File: config.mk
export PLATFORM = asap7
export DESIGN_NAME = blackparrot_fpga_host_csr
export DESIGN_NICKNAME = d
export VERILOG_FILES = /design/src/rtl/blackparrot_fpga_host_csr_pkg.sv /design/src/rtl/blackparrot_fpga_host_csr_aw_w_join.sv /design/src/rtl/blackparrot_fpga_host_csr.sv
export SDC_FILE = /design/constraint.sdc
export NUM_CORES = 1
export LEC_CHECK = 0
export ABC_CLOCK_PERIOD_IN_PS = 260
export BUFFER_PORTS_ARGS = -buffer_cell BUFx2_ASAP7_75t_R
export CAP_MARGIN = 20
export CORE_ASPECT_RATIO = 1.4
export CORE_MARGIN = 1
export CORE_UTILIZATION = 40
export CORNER = TC
export CTS_CLUSTER_DIAMETER = 10
export DETAILED_ROUTE_END_ITERATION = 7
export PLACE_DENSITY = 0.78
export SETUP_SLACK_MARGIN = 50.0
export SLEW_MARGIN = 5
export SYNTH_ARGS = -nofsm -noshare
export SYNTH_HDL_FRONTEND = slang
export SYNTH_SLANG_ARGS = --single-unit
File: constraint.sdc
# times in ps, capacitances in fF
create_clock -name clk -period 260 [get_ports clk]
set_clock_uncertainty 10 [all_clocks]
set_input_delay 65 -clock clk [delete_from_list [all_inputs] [get_ports clk]]
set_output_delay 65 -clock clk [all_outputs]
set_load 5 [all_outputs]
File: src/rtl/blackparrot_fpga_host_csr_pkg.sv
// CSR offsets, status bit positions, AXI-Lite response codes and the shared
// address decoder for the BlackParrot host CSR block.
package blackparrot_fpga_host_csr_pkg;

  localparam int csr_space_width_gp = 8;

  localparam logic [31:0] csr_req_data_gp   = 32'h00;
  localparam logic [31:0] csr_req_count_gp  = 32'h04;
  localparam logic [31:0] csr_resp_data_gp  = 32'h08;
  localparam logic [31:0] csr_status_gp     = 32'h0C;
  localparam logic [31:0] csr_id_gp         = 32'h10;

  localparam int status_req_v_bit_gp      = 0;
  localparam int status_resp_ready_bit_gp = 1;
  localparam int status_underflow_bit_gp  = 2;
  localparam int status_overflow_bit_gp   = 3;

  typedef enum logic [1:0] {
    axil_resp_okay_e   = 2'b00,
    axil_resp_slverr_e = 2'b10
  } axil_resp_e;

  typedef enum logic [2:0] {
    csr_sel_req_data_e,
    csr_sel_req_count_e,
    csr_sel_resp_data_e,
    csr_sel_status_e,
    csr_sel_id_e,
    csr_sel_none_e
  } csr_sel_e;

  // Offset is already masked to the decoded CSR window; byte lane bits dropped here.
  function automatic csr_sel_e csr_decode(input logic [31:0] offset);
    csr_sel_e sel;
    case (offset & 32'hFFFF_FFFC)
      csr_req_data_gp:  sel = csr_sel_req_data_e;
      csr_req_count_gp: sel = csr_sel_req_count_e;
      csr_resp_data_gp: sel = csr_sel_resp_data_e;
      csr_status_gp:    sel = csr_sel_status_e;
      csr_id_gp:        sel = csr_sel_id_e;
      default:          sel = csr_sel_none_e;
    endcase
    return sel;
  endfunction

endpackage

File: src/rtl/blackparrot_fpga_host_csr_aw_w_join.sv
// Single-entry AW and W holding registers joined into one write request.
// Each channel accepts independently; a held beat blocks its channel until yumi_i.
module blackparrot_fpga_host_csr_aw_w_join #(
  parameter int addr_width_p = 32,
  parameter int data_width_p = 32
) (
  input  logic                    clk,
  input  logic                    reset,

  input  logic [addr_width_p-1:0] awaddr,
  input  logic                    awvalid,
  output logic                    awready,

  input  logic [data_width_p-1:0] wdata,
  input  logic                    wvalid,
  output logic                    wready,

  output logic                    v_o,
  output logic [addr_width_p-1:0] addr_o,
  output logic [data_width_p-1:0] data_o,
  input  logic                    yumi_i
);

  logic aw_held, w_held;

  assign awready = ~reset & ~aw_held;
  assign wready  = ~reset & ~w_held;
  assign v_o     = aw_held & w_held;

  always_ff @(posedge clk) begin
    if (reset) begin
      aw_held <= 1'b0;
      addr_o  <= '0;
    end else if (yumi_i) begin
      aw_held <= 1'b0;
    end else if (awvalid & awready) begin
      aw_held <= 1'b1;
      addr_o  <= awaddr;
    end
  end

  always_ff @(posedge clk) begin
    if (reset) begin
      w_held <= 1'b0;
      data_o <= '0;
    end else if (yumi_i) begin
      w_held <= 1'b0;
    end else if (wvalid & wready) begin
      w_held <= 1'b1;
      data_o <= wdata;
    end
  end

endmodule

File: src/rtl/blackparrot_fpga_host_csr.sv
// AXI4-Lite CSR slave bridging host software to the BlackParrot MMIO FIFOs.
// Reads/writes respond one cycle after execute; one outstanding per channel, held until rready/bready.
module blackparrot_fpga_host_csr
  import blackparrot_fpga_host_csr_pkg::*;
#(
  parameter int          s_axil_addr_width_p = 32,
  parameter int          s_axil_data_width_p = 32,
  parameter int          csr_space_width_p   = csr_space_width_gp,
  parameter int          fifo_data_width_p   = 32,
  parameter logic [31:0] id_val_p            = 32'hB9A1_0001
) (
  input  logic                           clk,
  input  logic                           reset,

  input  logic [s_axil_addr_width_p-1:0] s_axil_awaddr,
  input  logic                           s_axil_awvalid,
  output logic                           s_axil_awready,
  input  logic [s_axil_data_width_p-1:0] s_axil_wdata,
  input  logic [3:0]                     s_axil_wstrb,
  input  logic                           s_axil_wvalid,
  output logic                           s_axil_wready,
  output logic [1:0]                     s_axil_bresp,
  output logic                           s_axil_bvalid,
  input  logic                           s_axil_bready,

  input  logic [s_axil_addr_width_p-1:0] s_axil_araddr,
  input  logic                           s_axil_arvalid,
  output logic                           s_axil_arready,
  output logic [s_axil_data_width_p-1:0] s_axil_rdata,
  output logic [1:0]                     s_axil_rresp,
  output logic                           s_axil_rvalid,
  input  logic                           s_axil_rready,

  input  logic                           mmio_v_i,
  input  logic [fifo_data_width_p-1:0]   mmio_data_i,
  output logic                           mmio_yumi_o,

  input  logic                           mmio_data_count_v_i,
  input  logic [31:0]                    mmio_data_count_i,
  output logic                           mmio_data_count_yumi_o,

  output logic                           mmio_v_o,
  output logic [fifo_data_width_p-1:0]   mmio_data_o,
  input  logic                           mmio_ready_and_i
);

  localparam logic [s_axil_addr_width_p-1:0] csr_mask_lp =
    s_axil_addr_width_p'((64'h1 << csr_space_width_p) - 64'h1);

  wire unused_wstrb = &{1'b0, s_axil_wstrb};

  logic                           wr_v, wr_exec;
  logic [s_axil_addr_width_p-1:0] wr_addr;
  logic [s_axil_data_width_p-1:0] wr_data;

  logic                           ar_fire;
  csr_sel_e                       rd_sel, wr_sel;
  logic [s_axil_data_width_p-1:0] rd_data_n;
  axil_resp_e                     rd_resp_n, wr_resp_n;

  logic underflow_r, overflow_r;
  logic underflow_set, overflow_set, underflow_clr, overflow_clr;

  blackparrot_fpga_host_csr_aw_w_join #(
    .addr_width_p(s_axil_addr_width_p),
    .data_width_p(s_axil_data_width_p)
  ) aw_w_join (
    .clk     (clk),
    .reset   (reset),
    .awaddr  (s_axil_awaddr),
    .awvalid (s_axil_awvalid),
    .awready (s_axil_awready),
    .wdata   (s_axil_wdata),
    .wvalid  (s_axil_wvalid),
    .wready  (s_axil_wready),
    .v_o     (wr_v),
    .addr_o  (wr_addr),
    .data_o  (wr_data),
    .yumi_i  (wr_exec)
  );

  assign s_axil_arready = ~reset & ~s_axil_rvalid;
  assign ar_fire        = s_axil_arvalid & s_axil_arready;
  // A write executes only once the previous B beat has been taken.
  assign wr_exec        = wr_v & ~s_axil_bvalid & ~reset;

  assign rd_sel      = csr_decode(32'(s_axil_araddr & csr_mask_lp));
  assign wr_sel      = csr_decode(32'(wr_addr & csr_mask_lp));
  assign mmio_data_o = wr_data;

  always_comb begin
    rd_data_n              = '0;
    rd_resp_n              = axil_resp_slverr_e;
    mmio_yumi_o            = 1'b0;
    mmio_data_count_yumi_o = 1'b0;
    underflow_set          = 1'b0;
    case (rd_sel)
      csr_sel_req_data_e: begin
        rd_resp_n = axil_resp_okay_e;
        if (mmio_v_i) begin
          rd_data_n   = mmio_data_i;
          mmio_yumi_o = ar_fire;
        end else begin
          underflow_set = ar_fire;
        end
      end
      csr_sel_req_count_e: begin
        rd_resp_n              = axil_resp_okay_e;
        rd_data_n              = mmio_data_count_i;
        mmio_data_count_yumi_o = ar_fire & mmio_data_count_v_i;
      end
      csr_sel_status_e: begin
        rd_resp_n                           = axil_resp_okay_e;
        rd_data_n[status_req_v_bit_gp]      = mmio_v_i;
        rd_data_n[status_resp_ready_bit_gp] = mmio_ready_and_i;
        rd_data_n[status_underflow_bit_gp]  = underflow_r;
        rd_data_n[status_overflow_bit_gp]   = overflow_r;
      end
      csr_sel_id_e: begin
        rd_resp_n = axil_resp_okay_e;
        rd_data_n = id_val_p;
      end
      default: ;
    endcase
  end

  always_comb begin
    wr_resp_n     = axil_resp_slverr_e;
    mmio_v_o      = 1'b0;
    overflow_set  = 1'b0;
    underflow_clr = 1'b0;
    overflow_clr  = 1'b0;
    case (wr_sel)
      csr_sel_resp_data_e: begin
        wr_resp_n    = mmio_ready_and_i ? axil_resp_okay_e : axil_resp_slverr_e;
        mmio_v_o     = wr_exec & mmio_ready_and_i;
        overflow_set = wr_exec & ~mmio_ready_and_i;
      end
      csr_sel_status_e: begin
        wr_resp_n     = axil_resp_okay_e;
        underflow_clr = wr_exec & wr_data[status_underflow_bit_gp];
        overflow_clr  = wr_exec & wr_data[status_overflow_bit_gp];
      end
      default: ;
    endcase
  end

  always_ff @(posedge clk) begin
    if (reset) begin
      s_axil_rvalid <= 1'b0;
      s_axil_rdata  <= '0;
      s_axil_rresp  <= '0;
    end else if (ar_fire) begin
      s_axil_rvalid <= 1'b1;
      s_axil_rdata  <= rd_data_n;
      s_axil_rresp  <= rd_resp_n;
    end else if (s_axil_rready) begin
      s_axil_rvalid <= 1'b0;
    end
  end

  always_ff @(posedge clk) begin
    if (reset) begin
      s_axil_bvalid <= 1'b0;
      s_axil_bresp  <= '0;
    end else if (wr_exec) begin
      s_axil_bvalid <= 1'b1;
      s_axil_bresp  <= wr_resp_n;
    end else if (s_axil_bready) begin
      s_axil_bvalid <= 1'b0;
    end
  end

  // Set beats a same-cycle W1C clear.
  always_ff @(posedge clk) begin
    if (reset) begin
      underflow_r <= 1'b0;
      overflow_r  <= 1'b0;
    end else begin
      underflow_r <= (underflow_r & ~underflow_clr) | underflow_set;
      overflow_r  <= (overflow_r & ~overflow_clr) | overflow_set;
    end
  end

endmodule

# Word level (Yosys, flattened, before mapping)
# Index checks and enable logic that the tools add are counted.
[word_totals] regBits=82 in_bits=174 output_inout_bits=76 wordCells=81
[op_classes] n_eq_ne=13 n_mux=21 bitwise_logic=27 reduce_logical=9
[op_table] operator="one-hot mux 28 bit (3 select lines)" count=1
[op_table] operator="logical NOT 32 bit" count=2
[op_table] operator="two-way mux 32 bit" count=1
[op_table] operator="one-hot mux 3 bit (5 select lines)" count=2
[op_table] operator="== test 6 x 2 -> 1 bit (second input constant)" count=4
[op_table] operator="bitwise AND 1 bit" count=16
[op_table] operator="one-hot mux 4 bit (4 select lines)" count=1
[op_table] operator="two-way mux 1 bit" count=13
[op_table] operator="== test 6 x 1 -> 1 bit (second input constant)" count=2
[op_table] operator="== test 6 x 3 -> 1 bit (second input constant)" count=2
[op_table] operator="== test 3 x 2 -> 1 bit (second input constant)" count=3
[op_table] operator="NOT 1 bit" count=9
[op_table] operator="two-way mux 2 bit" count=2
[op_table] operator="one-hot mux 2 bit (2 select lines)" count=1
[op_table] operator="AND reduction 2 bit" count=2
[op_table] operator="nonzero test 2 bit" count=2
[op_table] operator="OR reduction 4 bit" count=1
[op_table] operator="== test 3 x 1 -> 1 bit (second input constant)" count=1
[op_table] operator="== test 3 bit (second input constant)" count=1
[op_table] operator="logical NOT 3 bit" count=1
[op_table] operator="OR 1 bit" count=2
[op_table] operator="OR reduction 2 bit" count=1

# Logic depth before layout (Yosys ltp)
[logic_depth] depth_word=8 ltp_mapped=7 ltp_nobuf=5

# Hierarchy
# A second synthesis with hierarchy kept.
[unflattened] cells_unflattened=655 hier_area_um2=79.053
[modules_own_cells] mod="blackparrot_fpga_host_csr_aw_w_join" n_inst=1 cells_per_inst=374 area_each_um2=45.723 seq_area_each_um2=19.246
[modules_own_cells] mod="blackparrot_fpga_host_csr" n_inst=1 cells_per_inst=281 area_each_um2=33.330 seq_area_each_um2=11.081

# Worst setup path before layout
# Ideal clock, no wire load.
[synth_timing] kind="input -> output" start="input port s_axil_araddr[7]" end="output port mmio_data_count_yumi_o" t_arrival_ps=228.9 t_required_ps=185.0 path_slack_ps=-43.9 cell_stages=4 n_path_buf=1 cell_sequence="OR4x1 -> NOR3x1 -> BUFx2 -> AND3x1"
[synth_via] elab_chain_len=4 word_cells_on_any_way=8 classes_between="eq/ne: 5; mux: 2; reduce/logical: 1"
[synth_lines] element="from (decl)" line_no="blackparrot_fpga_host_csr.sv:26" source="input logic [s_axil_addr_width_p-1:0] s_axil_araddr,"
[synth_lines] element="logical NOT 32 bit (tied with other cells)" line_no="blackparrot_fpga_host_csr_pkg.sv:35" source="case (offset & 32'hFFFF_FFFC)"
[synth_lines] element="one-hot mux 3 bit (5 select lines) (*)" line_no="blackparrot_fpga_host_csr_pkg.sv:35"
[synth_lines] element="== test 3 x 1 -> 1 bit (*)" line_no="blackparrot_fpga_host_csr.sv:97" source="case (rd_sel)"
[synth_lines] element="two-way mux 1 bit (*)" line_no="blackparrot_fpga_host_csr.sv:97"
[synth_lines] element="to (decl)" line_no="blackparrot_fpga_host_csr.sv:40" source="output logic mmio_data_count_yumi_o,"
# Every way passes the cells marked *; elsewhere a longest branch is shown, timed or not.

# Worst setup path after layout
[layout_timing] start="register s_axil_bvalid" end="output port mmio_v_o"
[layout_via] elab_chain_len=5
[layout_lines] element="from (decl)" line_no="blackparrot_fpga_host_csr.sv:23" source="output logic s_axil_bvalid,"
[layout_lines] element="from (signal assigned)" line_no="blackparrot_fpga_host_csr.sv:164" source="s_axil_bvalid <= 1'b0;"
[layout_lines] element="from (signal assigned)" line_no="blackparrot_fpga_host_csr.sv:167" source="s_axil_bvalid <= 1'b1;"
[layout_lines] element="from (signal assigned)" line_no="blackparrot_fpga_host_csr.sv:170" source="s_axil_bvalid <= 1'b0;"
[layout_lines] element="NOT 1 bit" line_no="blackparrot_fpga_host_csr.sv:85" source="assign wr_exec = wr_v & ~s_axil_bvalid & ~reset;"
[layout_lines] element="bitwise AND 1 bit (2 in a row)" line_no="blackparrot_fpga_host_csr.sv:85"
[layout_lines] element="bitwise AND 1 bit" line_no="blackparrot_fpga_host_csr.sv:136" source="mmio_v_o = wr_exec & mmio_ready_and_i;"
[layout_lines] element="two-way mux 1 bit" line_no="blackparrot_fpga_host_csr.sv:133" source="case (wr_sel)"
[layout_lines] element="to (decl)" line_no="blackparrot_fpga_host_csr.sv:42" source="output logic mmio_v_o,"
# No other way between the ends.

==> summary by stage <==
Setup path
The cell class contributing the biggest share of worst-path delay is simple AND/OR/NAND/NOR gates. The cell at the slowest stage of the critical path is DFFHQNx1_ASAP7_75t_R. Data on the critical path is required at its endpoint by 185 ps. The critical path contains buffers and inverters numbering 3 combined. Walking the worst path, the cells encountered are INVx3, OR4x1, INVx1, AND5x2, BUFx6f. Of all nets on the critical path, the largest fanout is 2.

The endpoint class of the critical path is an output port. The kind of start point of the critical path is a flip-flop. For this run, the slowest stage of the critical path takes 64 ps. Data arrives at the worst endpoint at 257 ps. Across all register-to-register paths, the minimum setup slack is -24 ps. The kind of critical path is flip-flop to output port.

Detailed routing
For this run, design rule violations remaining after detail routing come to 0. The number of vias per cell is 6.051. The total via count after detailed routing is 5004. The antenna violation net count after detailed routing is 0. The pre-antenna-repair detailed-routing pass consisted of 4 iterations. The post-detailed-routing wire length is 1579 um. Dividing the detail-routed wire length by the instance count gives between 1.5 and 2 um. The number of DRC markers in iteration 0 is 124.

Timing
The routed design could run at a clock period as short as about 330 ps. The fmax is between 3000 and 4000 MHz. In this run the tightest slew margin relative to its limit is 0.7413.

Dividing the final minimum period by the clock period gives 1.276. Setup violations remaining at the end of the flow were counted as 9. The slew at the pin closest to its max-slew limit is 82.79 ps. After layout, the worst setup slack is -71.66 ps. The count of endpoints failing hold in the final timing report is 0.

Setup repair after global routing could not meet its margin everywhere. The number of max-slew violations in the final report came to 0.

Clocking
The maximum clock insertion buffer count is 2. Clock-pin slew was measured on the worst setup and hold paths at 26 ps. The clock sink total is 78. The clock latency at the later pin of the worst-skew pair is 63 ps.

The root buffer selected by CTS is BUFx4_ASAP7_75t_R. The hold buffer count at CTS is 0. The TritonCTS buffer count is 9. The H-tree depth is 3. The clock tree from TritonCTS is done.

Synth
The fraction of the mapped netlist area in simple logic gates is 0.1895. The number of synthesized register bits is 78. The area share of fa/ha/maj cells after synthesis is 0.

The share of the Yosys chip area taken by registers is 0.4479. By area the synthesized netlist is led by DFFHQNx1_ASAP7_75t_R (45%), INVx1_ASAP7_75t_R (10%), AO21x1_ASAP7_75t_R (8.4%). By area, the combinational part of the netlist is dominated by compound AO/OA/AOI/OAI gates. The average cell area after synthesis is 0.1189 sq um. The cell area that synthesis handed to floorplanning was between 50 and 60 sq um.

Of the post-synthesis cell area, the dominant cell type holds 0.4479. The cell count after synthesis is 427. Of the total synthesized cell area, the portion taken by XOR and XNOR cells is 0.

The top cell type by total area after synthesis is DFFHQNx1_ASAP7_75t_R. The count of synthesis-stage warnings from yosys is 1. Counting distinct cell types in the post-synthesis netlist gives 25. The complex-gate fraction of the synthesized area is 0.2225.

Final layout
The area growth from synthesis to layout is 67.73%. In the layout the commonest cells are BUFx3_ASAP7_75t_R (153), INVx1_ASAP7_75t_R (114), BUFx2_ASAP7_75t_R (113), DFFHQNx1_ASAP7_75t_R (78), AO21x1_ASAP7_75t_R (49). The most common cell after layout, fill and taps aside is BUFx3_ASAP7_75t_R.

Of the cells placed in the final design, the portion with a size suffix greater than 1 is 0.4966. The repair_antennas step left the layout with diodes totalling 0. The net count of the finished layout is 899. After routing the design area is between 80 and 90 sq um.

Floorplanning
The area enclosed by the die boundary is 176.6 sq um. After floorplanning, the core was divided into 49 placement rows. The die is about 15 um tall. For this configuration, the core starts out at a cell density of 0.4062. The area of the core region is 125.0 sq um. The floorplan step set the die width to about 12 um.

In this run the count of I/O pins placed on the die edge is 250.

Power and ir drop
IR analysis of the VDD net gives a maximum drop of 5137 uV. The leakage power figure is 96.41 nW. The power density over the cells is 10950 mW/mm^2. Power comes to 0.9329 mW.

Global route
The pin count of the biggest net entering global routing is 33. Summed over all layers, the global routing overflow is 0. The overall global routing resource usage is 0.1037. The first global-routing pass estimated 2350 um of wire.

The via count of the first global-routing pass is 4991.

Run status
The run finished, with violations left. The checks that failed: negative setup slack.

Placement
Summing all placed instances gives a cell area of 69.27 sq um. The port buffer count is 191. The routability congestion estimate is 0.5426. The HPWL after detailed placement is 1052 um.

Worst hold path
The min-delay analysis places its worst path in the category input port to flip-flop.

Run
Max-cap violations in this run came to 0.
## worst reg2reg max path, stage delays in order (launching register included)
cell	delay [ps]
DFFHQNx1_ASAP7_75t_R	64
INVx3_ASAP7_75t_R	11
OR4x1_ASAP7_75t_R	42
BUFx3_ASAP7_75t_R	22
BUFx6f_ASAP7_75t_R	16
OR5x1_ASAP7_75t_R	54
OR3x1_ASAP7_75t_R	36
AO21x2_ASAP7_75t_R	25
## power by group
group / internal, mW / switching, mW
logic: 0.119 / 0.0988
clock network: 0.196 / 0.130
registers: 0.378 / 0.0112
total: 0.692 / 0.240
## routing by layer
metal | wire [um] | track usage
M2 | 485 | 0.1914
M3 | 782 | 0.2178
M4 | 143 | 0.03195
M5 | 168 | 0.06605
M6 | 0 | 0
M7 | 0 | 0
## what timing repair did
| item | CTS | global route |
|---|---|---|
| gates resized for setup | 142 | 20 |
| cloned | 10 | 2 |
| setup endpoints to repair | 141 | 142 |
| setup buffers | 53 | 27 |
| pin swaps | 41 | 6 |
## synth_stat cells
cell                  instances
OA21x2_ASAP7_75t_R            6
OAI21x1_ASAP7_75t_R           1
BUFx2_ASAP7_75t_R            24
OR5x1_ASAP7_75t_R             1
OR3x1_ASAP7_75t_R            41
OA211x2_ASAP7_75t_R          10
TIELOx1_ASAP7_75t_R           1
INVx1_ASAP7_75t_R           116
INVx3_ASAP7_75t_R             1
AO221x1_ASAP7_75t_R          20
AND5x1_ASAP7_75t_R            1
AO21x1_ASAP7_75t_R           49
NOR2x1_ASAP7_75t_R           25
AOI221x1_ASAP7_75t_R          8
AO21x2_ASAP7_75t_R            1
BUFx3_ASAP7_75t_R             2
NAND2x1_ASAP7_75t_R          18
AND4x1_ASAP7_75t_R            2
AND2x2_ASAP7_75t_R            7
OR2x2_ASAP7_75t_R             1
NOR3x1_ASAP7_75t_R            3
DFFHQNx1_ASAP7_75t_R         78
AND3x1_ASAP7_75t_R            4
OR4x1_ASAP7_75t_R             3
AO32x1_ASAP7_75t_R            4
## kinds of logic (layout without fill, tap and decap cells)
group | count (synthesis) | count (layout)
flops | 78 | 78
compound gates | 99 | 99
buf+inv | 143 | 444
simple gates | 106 | 106
other cells | 1 | 2
## worst paths after layout
path,from,endpoint,cells past startpoint
max,s_axil_bvalid$_SDFFE_PP0P_,mmio_v_o,5
min reg2reg,overflow_r$_SDFF_PP0_,overflow_r$_SDFF_PP0_,2
max reg2reg,s_axil_bvalid$_SDFFE_PP0P_,underflow_r$_SDFF_PP0_,7
min,s_axil_wdata[13],aw_w_join.data_o[13]$_SDFFE_PP0P_,2
## final cells by class
class,instances,area (sq um)
Clock inverter,2,0.1458
Sequential cell,78,22.74
Clock buffer,13,2.435
Tie cell,2,0.08748
Tap cell,98,2.858
Inverter,117,5.205
Multi-Input combinational cell,205,21.87
Fill cell,586,39.85
Timing Repair Buffer,312,29.83
## metrics by stage
| step | TNS, ps | util | hold WS (ps) | cells | worst slack, ps |
|---|---|---|---|---|---|
| floorplan | -28.00 | - | 51.59 | 428 | -18.55 |
| global placement | -968.4 | 0.5541 | 54.28 | 720 | -30.71 |
| detailed placement | -1091 | 0.5541 | 56.52 | 720 | -31.40 |
| CTS | -121.7 | 0.6524 | 6.673 | 798 | -70.67 |
| global route | -267.9 | 0.6813 | 2.773 | 827 | -80.20 |
| finish | -196.0 | 0.6813 | 7.569 | 827 | -71.66 |
## flip-flops by register name, indices dropped and copies added, names as in the netlist
register / cells
aw_w_join.data_o: 32
s_axil_rdata: 32
aw_w_join.addr_o: 6
aw_w_join.aw_held: 1
aw_w_join.w_held: 1
overflow_r: 1
s_axil_bresp: 1
s_axil_bvalid: 1
s_axil_rresp: 1
s_axil_rvalid: 1
underflow_r: 1
No activity file was read; power rests on OpenSTA's default activity.
